## src/rtl/fwd_hazard_ctrl.sv

```systemverilog
// Forwarding and load-use hazard controller for the 4-stage 8-bit core.
// Tracks EX/MEM producers and drives registered operand-select codes plus a combinational stall.
module fwd_hazard_ctrl #(
  parameter int REG_AW = 2,
  parameter int CNT_W  = 8
) (
  input  logic              clk,
  input  logic              rst_n,
  input  logic              id_valid,
  input  logic [REG_AW-1:0] id_rs_a,
  input  logic [REG_AW-1:0] id_rs_b,
  input  logic              id_use_a,
  input  logic              id_use_b,
  input  logic              id_wr,
  input  logic [REG_AW-1:0] id_rd,
  input  logic              id_is_load,
  input  logic              flush,
  output logic              stall,
  output logic [1:0]        fwd_a,
  output logic [1:0]        fwd_b,
  output logic [CNT_W-1:0]  stall_cnt
);

  localparam logic [1:0]       SEL_RF  = 2'b00;
  localparam logic [1:0]       SEL_EXM = 2'b01;
  localparam logic [1:0]       SEL_MWB = 2'b10;
  localparam logic [CNT_W-1:0] CNT_ONE = {{(CNT_W-1){1'b0}}, 1'b1};
  localparam logic [CNT_W-1:0] CNT_MAX = {CNT_W{1'b1}};

  logic              ex_vld, ex_wr, ex_ld;
  logic [REG_AW-1:0] ex_rd;
  logic              mem_vld, mem_wr, mem_ld;
  logic [REG_AW-1:0] mem_rd;

  logic              haz;
  logic              ex_fwd_ok, mem_fwd_ok;
  logic [1:0]        sel_a, sel_b;

  // A load still in EX cannot feed its consumer yet; that case becomes the single stall bubble.
  always_comb begin
    haz = id_valid & ex_vld & ex_wr & ex_ld &
          ((id_use_a & (id_rs_a == ex_rd)) | (id_use_b & (id_rs_b == ex_rd)));
    stall = haz & ~flush & rst_n;
  end

  // Nearest producer wins, so the EX record is checked before the MEM record.
  always_comb begin
    ex_fwd_ok  = ex_vld & ex_wr & ~ex_ld;
    mem_fwd_ok = mem_vld & mem_wr;

    sel_a = SEL_RF;
    if (id_valid && id_use_a) begin
      if (ex_fwd_ok && (ex_rd == id_rs_a))
        sel_a = SEL_EXM;
      else if (mem_fwd_ok && (mem_rd == id_rs_a))
        sel_a = SEL_MWB;
    end

    sel_b = SEL_RF;
    if (id_valid && id_use_b) begin
      if (ex_fwd_ok && (ex_rd == id_rs_b))
        sel_b = SEL_EXM;
      else if (mem_fwd_ok && (mem_rd == id_rs_b))
        sel_b = SEL_MWB;
    end
  end

  always_ff @(posedge clk or negedge rst_n) begin
    if (!rst_n) begin
      ex_vld    <= 1'b0;
      ex_wr     <= 1'b0;
      ex_rd     <= '0;
      ex_ld     <= 1'b0;
      mem_vld   <= 1'b0;
      mem_wr    <= 1'b0;
      mem_rd    <= '0;
      mem_ld    <= 1'b0;
      fwd_a     <= SEL_RF;
      fwd_b     <= SEL_RF;
      stall_cnt <= '0;
    end else begin
      mem_vld <= ex_vld;
      mem_wr  <= ex_wr;
      mem_rd  <= ex_rd;
      mem_ld  <= ex_ld;

      if (flush || stall) begin
        ex_vld <= 1'b0;
        ex_wr  <= 1'b0;
        ex_rd  <= '0;
        ex_ld  <= 1'b0;
        fwd_a  <= SEL_RF;
        fwd_b  <= SEL_RF;
      end else begin
        ex_vld <= id_valid;
        ex_wr  <= id_wr;
        ex_rd  <= id_rd;
        ex_ld  <= id_is_load;
        fwd_a  <= sel_a;
        fwd_b  <= sel_b;
      end

      // Saturating performance counter: holds at all-ones instead of wrapping.
      if (stall && (stall_cnt != CNT_MAX))
        stall_cnt <= stall_cnt + CNT_ONE;
    end
  end

endmodule

```

## config.mk

```make
export PLATFORM = ihp-sg13g2
export DESIGN_NAME = fwd_hazard_ctrl
export DESIGN_NICKNAME = d
export VERILOG_FILES = /design/src/rtl/fwd_hazard_ctrl.sv
export SDC_FILE = /design/constraint.sdc
export NUM_CORES = 1
export LEC_CHECK = 0
export ABC_AREA = 1
export BUFFER_PORTS_ARGS = -buffer_cell sg13g2_buf_2
export CORE_AREA = 20 20 83 86
export CTS_CLUSTER_DIAMETER = 40
export CTS_CLUSTER_SIZE = 5
export DETAILED_ROUTE_END_ITERATION = 8
export DIE_AREA = 0 0 103 106
export HOLD_SLACK_MARGIN = 0.03
export PLACE_DENSITY = 0.72
export SYNTH_ARGS = -nofsm -noshare
export SYNTH_HDL_FRONTEND = slang
export SYNTH_SLANG_ARGS = --single-unit
export TNS_END_PERCENT = 30
```

## constraint.sdc

```tcl
create_clock -name clk -period 2.1 [get_ports clk]
set_input_delay 0.315 -clock clk [delete_from_list [all_inputs] [get_ports clk]]
set_output_delay 0.315 -clock clk [all_outputs]
set_load 0.01 [all_outputs]
```

==> results_dict.tcl, run 1 <==
set metrics [dict create \
    outcome "completed" \
    clockBufferDepth 2 \
    hold_viol 0 \
    r2r_cells 6 \
    utilization_pct 54.9 \
    drive_gt1_share_pct 24.1 \
    clk-insertion-delay-late_ns 0.20 \
    htree_levels 2 \
    ys_seq_area_share_pct 58.7 \
    post_synth.cell_area_avg_sq_um 17.5 \
    path_max_fanout 8 \
    worst_pin_slew_ns 0.392 \
    drc 0 \
    critPathKind "in -> out" \
    cpMaxStageDelayCell "a21oi_1" \
    ys_ff_latch 21 \
    fin_area_sq_mm 0.00207 \
    clk_pin_slew_worst_paths_ns 0.07 \
    viasPerCell 5.69 \
    vdd_drop_max_uv 2520 \
    numClockSinks 21 \
    slew_headroom_pct 84.4 \
    whs_path_depth 0 \
    min_period_ns 1.49 \
    max_freq_mhz 672 \
    rows 16 \
    synth_nets 114 \
    holdBufCountCts 0 \
    cts_tree "done" \
    synth_cell_types 16 \
    syn_to_final_growth_pct 18.2 \
    p_leak_nw 115 \
    hp-class "reg -> reg" \
    cts_made_buffers 5 \
    grt_antenna_before_repair 0 \
    hpwlAfterDp_um 2410 \
    track_usage_pct 4.37 \
    finalWirelength_um 3010 \
    wl_per_cell_um 21.9 \
    insertedDiodeCount 0 \
    cts_resized 0 \
    cp_top_family "buffers and inverters" \
    ant_nets 0 \
    core_area_sq_mm 0.00377 \
    grt_setup_unrepaired "false" \
    startpoint_type "input pin" \
    first_pass_iters 4 \
    dp.cells 129 \
    drv_fanout 0 \
    die_y_um 106 \
    seqCellArea_sq_mm 0.00103 \
    timing.final.crit_share_pct 70.9 \
    drv_cap 0 \
    synthesis.area_sq_mm 0.00175 \
    synth_warnings 1 \
    multi_input_area_sq_um 686 \
    pin_count 27 \
    cts.root.buffer_cell "buf_2" \
    fillers 216 \
    grt.overflow.total 0 \
    routed-via-count 779 \
    gp_congestion 0.518 \
    cp_num_buf_inv 3 \
    powerDensity_mw_per_mm2 346 \
    grt_max_degree 9 \
    dieArea_sq_mm 0.0109 \
    n_tap_cell 0 \
    grt_pass1_wl_um 4980 \
    start_util_pct 46.4 \
    cp-end-kind "primary output" \
    skew_ns 0.0106 \
    postCtsSetupBuffers 0 \
    syn_inst 100 \
    io_buffers 26 \
    crit_path_cell_trace "buf_2 -> inv_1 -> nor3_1 -> nand3_1 -> a21oi_1 -> buf_2" \
    grt_pass1_vias 804 \
    cp_common_cell "buf_2" \
    nets 150 \
    die_x_um 103 \
    final_cells 137 \
    slowest_delay_ns 0.29 \
    finalSetupViolations 0 \
    worstPathArrival_ns 1.17 \
    p_total_mw 0.717 \
    timing.setup.tns_ns 0 \
    maxSlewViolCount 0 \
    drtIter0Drc 40 \
    dpl-instance-area_sq_mm 0.00201 \
    crit_required_ns 1.78 \
    crit_cells 6 \
]
-- routing by layer --
layer / routed length (um) / track usage, %
Metal2: 1720 / 12.1
Metal3: 1220 / 6.29
Metal4: 63 / 0
Metal5: 0 / 0
-- cell usage in the layout (no fill, tap or decap) --
cell / count
a21oi_1: 2
buf_1: 3
buf_2: 31
dfrbpq_1: 21
inv_1: 10
nand2_1: 17
nand2_2: 1
nand2b_1: 2
nand3_1: 15
nand4_1: 2
nor2_1: 6
nor2b_1: 8
nor3_1: 4
nor3_2: 1
nor4_1: 1
o21ai_1: 2
xnor2_1: 7
xor2_1: 4
-- flip-flops by register name, indices dropped and copies added (netlist names) --
name / count
ex_wr: 1
ex_vld: 1
fwd_b: 2
stall_cnt: 8
mem_wr: 1
ex_ld: 1
fwd_a: 2
mem_vld: 1
ex_rd: 2
mem_rd: 2
-- per-stage QoR --
stage | hold WS (ns) | worst slack [ns]
final | 0.202 | 0.612
after global routing | 0.214 | 0.452
after CTS | 0.200 | 0.605
after detailed placement | 0.196 | 0.606
after global placement | 0.197 | 0.661
after floorplan | 0.193 | 0.927
-- synthesized netlist by cell type --
library cell  instances  share of area, %
nor2b_1               8               4.1
dfrbpq_1             21                59
a21oi_1               2               1.0
nand2_2               1              0.62
o21ai_1               2               1.0
nand3_1              15               7.8
xor2_1                4               3.3
nand2_1              17               7.0
nor2_1                6               2.5
inv_1                 7               2.2
nand2b_1              2               1.0
nor3_1                4               2.1
nor3_2                1              0.93
nand4_1               2               1.2
nor4_1                1              0.62
xnor2_1               7               5.8
-- cell type report --
class,count,share of cell area (%)
sequential,21,49.6
multi-input combinational,72,33.1
inverter,7,1.84
clock inverter,3,0.788
clock buffer,5,2.19
timing repair buffer,29,12.4
-- final timing paths --
check                                  start           end  slack, ns
worst max-delay path                   rst_n         stall       0.61
worst min-delay path                   ex_wr        mem_wr       0.20
worst max register to register  stall_cnt[0]  stall_cnt[5]       0.64
worst min register to register         ex_wr        mem_wr       0.20
max in group asynchronous              rst_n      fwd_a[1]       1.47
min in group asynchronous              rst_n  stall_cnt[5]       0.35
-- cell families (layout without fill, tap and decap cells) --
family	after synthesis	in the layout	share of synthesized area (%)
compound gates	4	4	2.07
xor+xnor	11	11	9.11
buf+inv	7	44	2.17
flops	21	21	58.7
simple gates	57	57	28.0
-- report_power, final --
group          switching (mW)  internal [mW]
Combinational          0.0181         0.0162
Clock                  0.0837         0.0518
Sequential            0.00407          0.543
Total                   0.106          0.611
(Power assumes the default switching activity.)
==> run 2: changes to the inputs <==
--- a/config.mk
+++ b/config.mk
@@ -13,7 +13,7 @@
 export DETAILED_ROUTE_END_ITERATION = 8
 export DIE_AREA = 0 0 103 106
 export HOLD_SLACK_MARGIN = 0.03
-export PLACE_DENSITY = 0.72
+export PLACE_DENSITY = 0.75
 export SYNTH_ARGS = -nofsm -noshare
 export SYNTH_HDL_FRONTEND = slang
 export SYNTH_SLANG_ARGS = --single-unit
==> constraint.sdc (replaced) <==
create_clock -name clk -period 1.2 [get_ports clk]
set_input_delay 0.18 -clock clk [delete_from_list [all_inputs] [get_ports clk]]
set_output_delay 0.18 -clock clk [all_outputs]
set_load 0.01 [all_outputs]
==> run 2 against run 1 <==
  * Sequential power grew 75%
  * Routed wire length rose by 3.1%
  * Clock skew shrank 0.0080 ns
  * Non-clock buffer count rose by 10
  * Design area increased by 5.5%
  * Via count is 1.4% higher
  * First-iteration DRC count rose by 18%
  * Setup slack got worse by 0.54 ns
  * Sequential share of layout area is 2.4 points lower
  * Sequential cell count unchanged
  * Critical path type is now reg -> out
==> results_dict.tcl, run 2 (synthesized netlist as in run 1, its figures left out) <==
set metrics [dict create \
    hold_viol 0 \
    htree_levels 2 \
    cts.root.buffer_cell "buf_2" \
    slowest_delay_ns 0.20 \
    p_total_mw 1.26 \
    nets 160 \
    rr_startpoint "ex_wr" \
    clockBufferDepth 2 \
    worstSetupStartpoint "ex_wr" \
    powerDensity_mw_per_mm2 577 \
    regToRegSetupSlack_ns 0.09 \
    drv_fanout 0 \
    r2r_cells 9 \
    clk_pin_slew_worst_paths_ns 0.06 \
    n_tap_cell 0 \
    cts_made_buffers 5 \
    worstHoldEndpoint "ex_wr" \
    min_period_ns 1.13 \
    grt_setup_unrepaired "true" \
    io_buffers 26 \
    regMostFlops "stall_cnt" \
    skew_ns 0.00260 \
    core_area_sq_mm 0.00377 \
    wl_per_cell_um 21.1 \
    pin_count 27 \
    timing.final.crit_share_pct 94.0 \
    timing.setup.tns_ns 0 \
    grt_antenna_before_repair 0 \
    finalWirelength_um 3100 \
    track_usage_pct 4.19 \
    drive_gt1_share_pct 25.9 \
    maxSlewViolCount 0 \
    p_leak_nw 109 \
    die_y_um 106 \
    syn_to_final_growth_pct 24.7 \
    critPathKind "reg -> out" \
    routed-via-count 790 \
    die_x_um 103 \
    gp_congestion 0.513 \
    finalSetupViolations 0 \
    insertedDiodeCount 0 \
    cp-end-kind "primary output" \
    first_pass_iters 4 \
    largest_register_ffs 8 \
    crit_required_ns 1.02 \
    dieArea_sq_mm 0.0109 \
    vdd_drop_max_uv 4150 \
    numClockSinks 21 \
    grt_pass1_vias 762 \
    cpMaxStageDelayCell "dfrbpq_1" \
    grt_pass1_wl_um 4780 \
    grt_max_degree 9 \
    final_common_cell "buf_2" \
    layout_common_cells "buf_2, dfrbpq_1, nand2_1" \
    crit_path_cell_trace "nand2_1 -> nor3_1 -> nand3_1 -> a21oi_2 -> buf_8 -> buf_8" \
    max_freq_mhz 887 \
    rr_endpoint "stall_cnt[5]" \
    worst_pin_slew_ns 0.206 \
    clk-insertion-delay-late_ns 0.19 \
    cp_num_buf_inv 2 \
    drc 0 \
    hp-class "in -> reg" \
    outcome "completed" \
    drtIter0Drc 47 \
    utilization_pct 57.9 \
    hpwlAfterDp_um 2430 \
    whs_path_depth 2 \
    path_max_fanout 5 \
    fillers 211 \
    final_cells 147 \
    viasPerCell 5.37 \
    cp_common_cell "buf_8" \
    drv_cap 0 \
    rows 16 \
    slew_headroom_pct 91.8 \
    start_util_pct 46.4 \
    hp-start "id_wr" \
    cts_tree "done" \
    startpoint_type "flip-flop" \
    ant_nets 0 \
    cp_top_family "simple AND/OR/NAND/NOR gates" \
    grt.overflow.total 0 \
    dp.cells 134 \
    hold_slack_ns 0.127 \
    worstPathArrival_ns 0.95 \
]
[run 2: cell types whose count changed in the layout (fill, tap and decap cells not counted), sizes merged]
cell  before  now
buf       34   44
[run 2: routing by layer]
layer	vias to the layer above	track usage, %	wire length (um)	share of wire [%]
Metal5	-	0	0	0
Metal4	0	0	47	1.5
Metal3	9	5.89	1240	40
Metal2	343	11.8	1820	59
Metal1	438	-	-	-
[run 2: how the worst max path moves through the flow]
stage,to,slack (ns),cells past startpoint
floorplan,stall_cnt[0],0.03,6
global placement,stall_cnt[5],0.14,9
detailed placement,stall_cnt[5],0.14,9
CTS,stall,0.003,5
global route,stall,-0.0005,5
finish,stall,0.07,6
[run 2: timing repair]
action	CTS	global route
resized for setup	0	6
endpoints found under the setup margin	0	1
setup buffers	0	5
hold buffers	0	0
[run 2: cell type report]
type	instances	area, sq um	share of cell area [%]
clock inverter	3	16.3	0.747
timing repair buffer	39	363	16.6
inverter	7	38.1	1.74
sequential	21	1030	47.2
multi-input combinational	72	691	31.6
clock buffer	5	45.4	2.07
[run 2: power breakdown]
| group | switching [mW] | internal, mW |
|---|---|---|
| Combinational | 0.0323 | 0.0321 |
| Sequential | 0.00686 | 0.951 |
| Clock | 0.148 | 0.0907 |
[run 2: metrics by stage]
step           setup WS [ns]  cell area (sq um)
4_1_cts              0.00260               2110
3_5_place_dp           0.141               2050
2_1_floorplan         0.0273               1750
3_3_place_gp           0.144               2050
6_report              0.0723               2190
5_1_grt            -0.000468               2190
==> run 3: changes to the inputs <==
--- a/config.mk
+++ b/config.mk
@@ -13,7 +13,7 @@
 export DETAILED_ROUTE_END_ITERATION = 8
 export DIE_AREA = 0 0 103 106
 export HOLD_SLACK_MARGIN = 0.03
-export PLACE_DENSITY = 0.75
+export PLACE_DENSITY = 0.72
 export SYNTH_ARGS = -nofsm -noshare
 export SYNTH_HDL_FRONTEND = slang
 export SYNTH_SLANG_ARGS = --single-unit
==> constraint.sdc (replaced) <==
create_clock -name clk -period 1.4 [get_ports clk]
set_input_delay 0.21 -clock clk [delete_from_list [all_inputs] [get_ports clk]]
set_output_delay 0.21 -clock clk [all_outputs]
set_load 0.01 [all_outputs]
==> run 3 against run 2 <==
  * Count of clock-buffer cells in the layout stayed put
  * Register-to-register slack better by 0.06 ns
  * Non-clock buffer count decreased by 8
  * Sequential cell count unchanged
  * Sequential power decreased by 14%
  * Critical endpoint is now stall_cnt[2]
==> results_dict.tcl, run 3 (synthesized netlist as in run 1, its figures left out) <==
set metrics [dict create \
    viasPerCell 5.25 \
    p_total_mw 1.08 \
    die_y_um 106 \
    clockBufferDepth 2 \
    nets 152 \
    grt_pass1_wl_um 4790 \
    crit_required_ns 1.48 \
    min_period_ns 1.25 \
    wl_per_cell_um 21.7 \
    insertedDiodeCount 0 \
    layout_common_cells "buf_2, dfrbpq_1, nand2_1" \
    final_common_cell "buf_2" \
    grt_antenna_before_repair 0 \
    start_util_pct 46.4 \
    rr_startpoint "stall_cnt[0]" \
    cts_made_buffers 5 \
    hpwlAfterDp_um 2390 \
    worst_pin_slew_ns 0.216 \
    worstHoldEndpoint "ex_wr" \
    timing.final.crit_share_pct 89.5 \
    drv_cap 0 \
    seqCellArea_sq_mm 0.00103 \
    pin_count 27 \
    htree_levels 2 \
    first_pass_iters 4 \
    clk_pin_slew_worst_paths_ns 0.07 \
    cp-end-kind "flip-flop" \
    finalSetupViolations 0 \
    io_buffers 26 \
    hp-class "in -> reg" \
    holdBufCountCts 0 \
    ant_nets 0 \
    cts_tree "done" \
    core_area_sq_mm 0.00377 \
    routed-via-count 730 \
    maxSlewViolCount 0 \
    final_cells 139 \
    drc 0 \
    skew_ns 0.00886 \
    grt_pass1_vias 752 \
    largest_register_ffs 8 \
    regMostFlops "stall_cnt" \
    track_usage_pct 4.31 \
    powerDensity_mw_per_mm2 516 \
    multi_input_area_sq_um 691 \
    syn_to_final_growth_pct 19.4 \
    fillers 224 \
    drive_gt1_share_pct 24.5 \
    numClockSinks 21 \
    timing.setup.tns_ns 0 \
    hold_viol 0 \
    r2r_cells 7 \
    grt_max_degree 9 \
    dp.cells 131 \
    wl_metal2_um 1830 \
    p_leak_nw 112 \
    clk-insertion-delay-late_ns 0.20 \
    gp_congestion 0.517 \
    drtIter0Drc 26 \
    grt.overflow.total 0 \
    n_tap_cell 0 \
    outcome "completed" \
    cts.root.buffer_cell "buf_2" \
    finalWirelength_um 3020 \
    critPathKind "reg -> reg" \
    postCtsSetupBuffers 0 \
    regToRegSetupSlack_ns 0.15 \
    metal3_length_um 1140 \
    drv_fanout 0 \
    startpoint_type "flip-flop" \
    vdd_drop_max_uv 3950 \
    rows 16 \
    slew_headroom_pct 91.4 \
    rr_endpoint "stall_cnt[2]" \
    die_x_um 103 \
    dieArea_sq_mm 0.0109 \
    max_freq_mhz 798 \
    hp-start "id_wr" \
    metal4_length_um 46 \
    path_max_fanout 7 \
    whs_path_depth 2 \
    worstPathArrival_ns 1.33 \
    grt_setup_unrepaired "false" \
]
[run 3: cell count changes in the layout (fill, tap and decap cells not counted), sizes merged]
cell  change
buf       -8
[run 3: worst max-delay path by stage]
stage                       startpoint      endpoint  slack, ns  cells past startpoint
after floorplan           stall_cnt[0]  stall_cnt[0]       0.23                      6
after global placement      id_rs_b[0]         stall       0.24                      5
after detailed placement  stall_cnt[0]  stall_cnt[3]       0.19                      7
after CTS                     ex_rd[1]         stall       0.02                      4
after global routing      stall_cnt[0]  stall_cnt[2]       0.04                      7
final                     stall_cnt[0]  stall_cnt[2]       0.15                      7
[run 3: area by class of cell]
cell class                 count  share of cell area (%)
clock buffer                   5                    2.17
clock inverter                 3                   0.781
inverter                       7                    1.82
multi-input combinational     72                    33.0
sequential                    21                    49.2
timing repair buffer          31                    13.0
[run 3: worst max-delay path: stages, from the launching register on]
cell      delay (ns)
dfrbpq_1        0.25
nand3_1         0.21
nor3_2          0.19
nand4_1         0.13
buf_1           0.16
nand2_2         0.09
nand2_1         0.06
nand2_1         0.04
[run 3: stage by stage]
step                setup slack [ns]  util [%]  hold WS [ns]  cell area [sq um]
floorplan                      0.227         -         0.193               1750
finish                         0.147      55.4         0.159               2090
CTS                           0.0200      55.3         0.150               2090
global placement               0.237      53.7         0.196               2020
global route                  0.0354      55.4         0.136               2090
detailed placement             0.187      53.7         0.198               2020
[run 3: what timing repair did]
| action | 4_1_cts | 5_1_grt |
|---|---|---|
| gates resized for setup | 0 | 1 |
| endpoints found under the setup margin | 0 | 1 |
| endpoints found under the hold margin | 0 | 0 |
[run 3: report_power, final]
part	internal [mW]	total [mW]	switching, mW
Sequential	0.814	0.820	0.00581
Combinational	0.0248	0.0520	0.0273
Clock	0.0778	0.207	0.129
[run 3: routing by layer]
layer	GRT usage [%]	vias up	share of wire [%]
Metal5	0	-	0
Metal4	0	0	1.5
Metal3	5.76	10	38
Metal2	12.5	299	61
Metal1	-	421	-
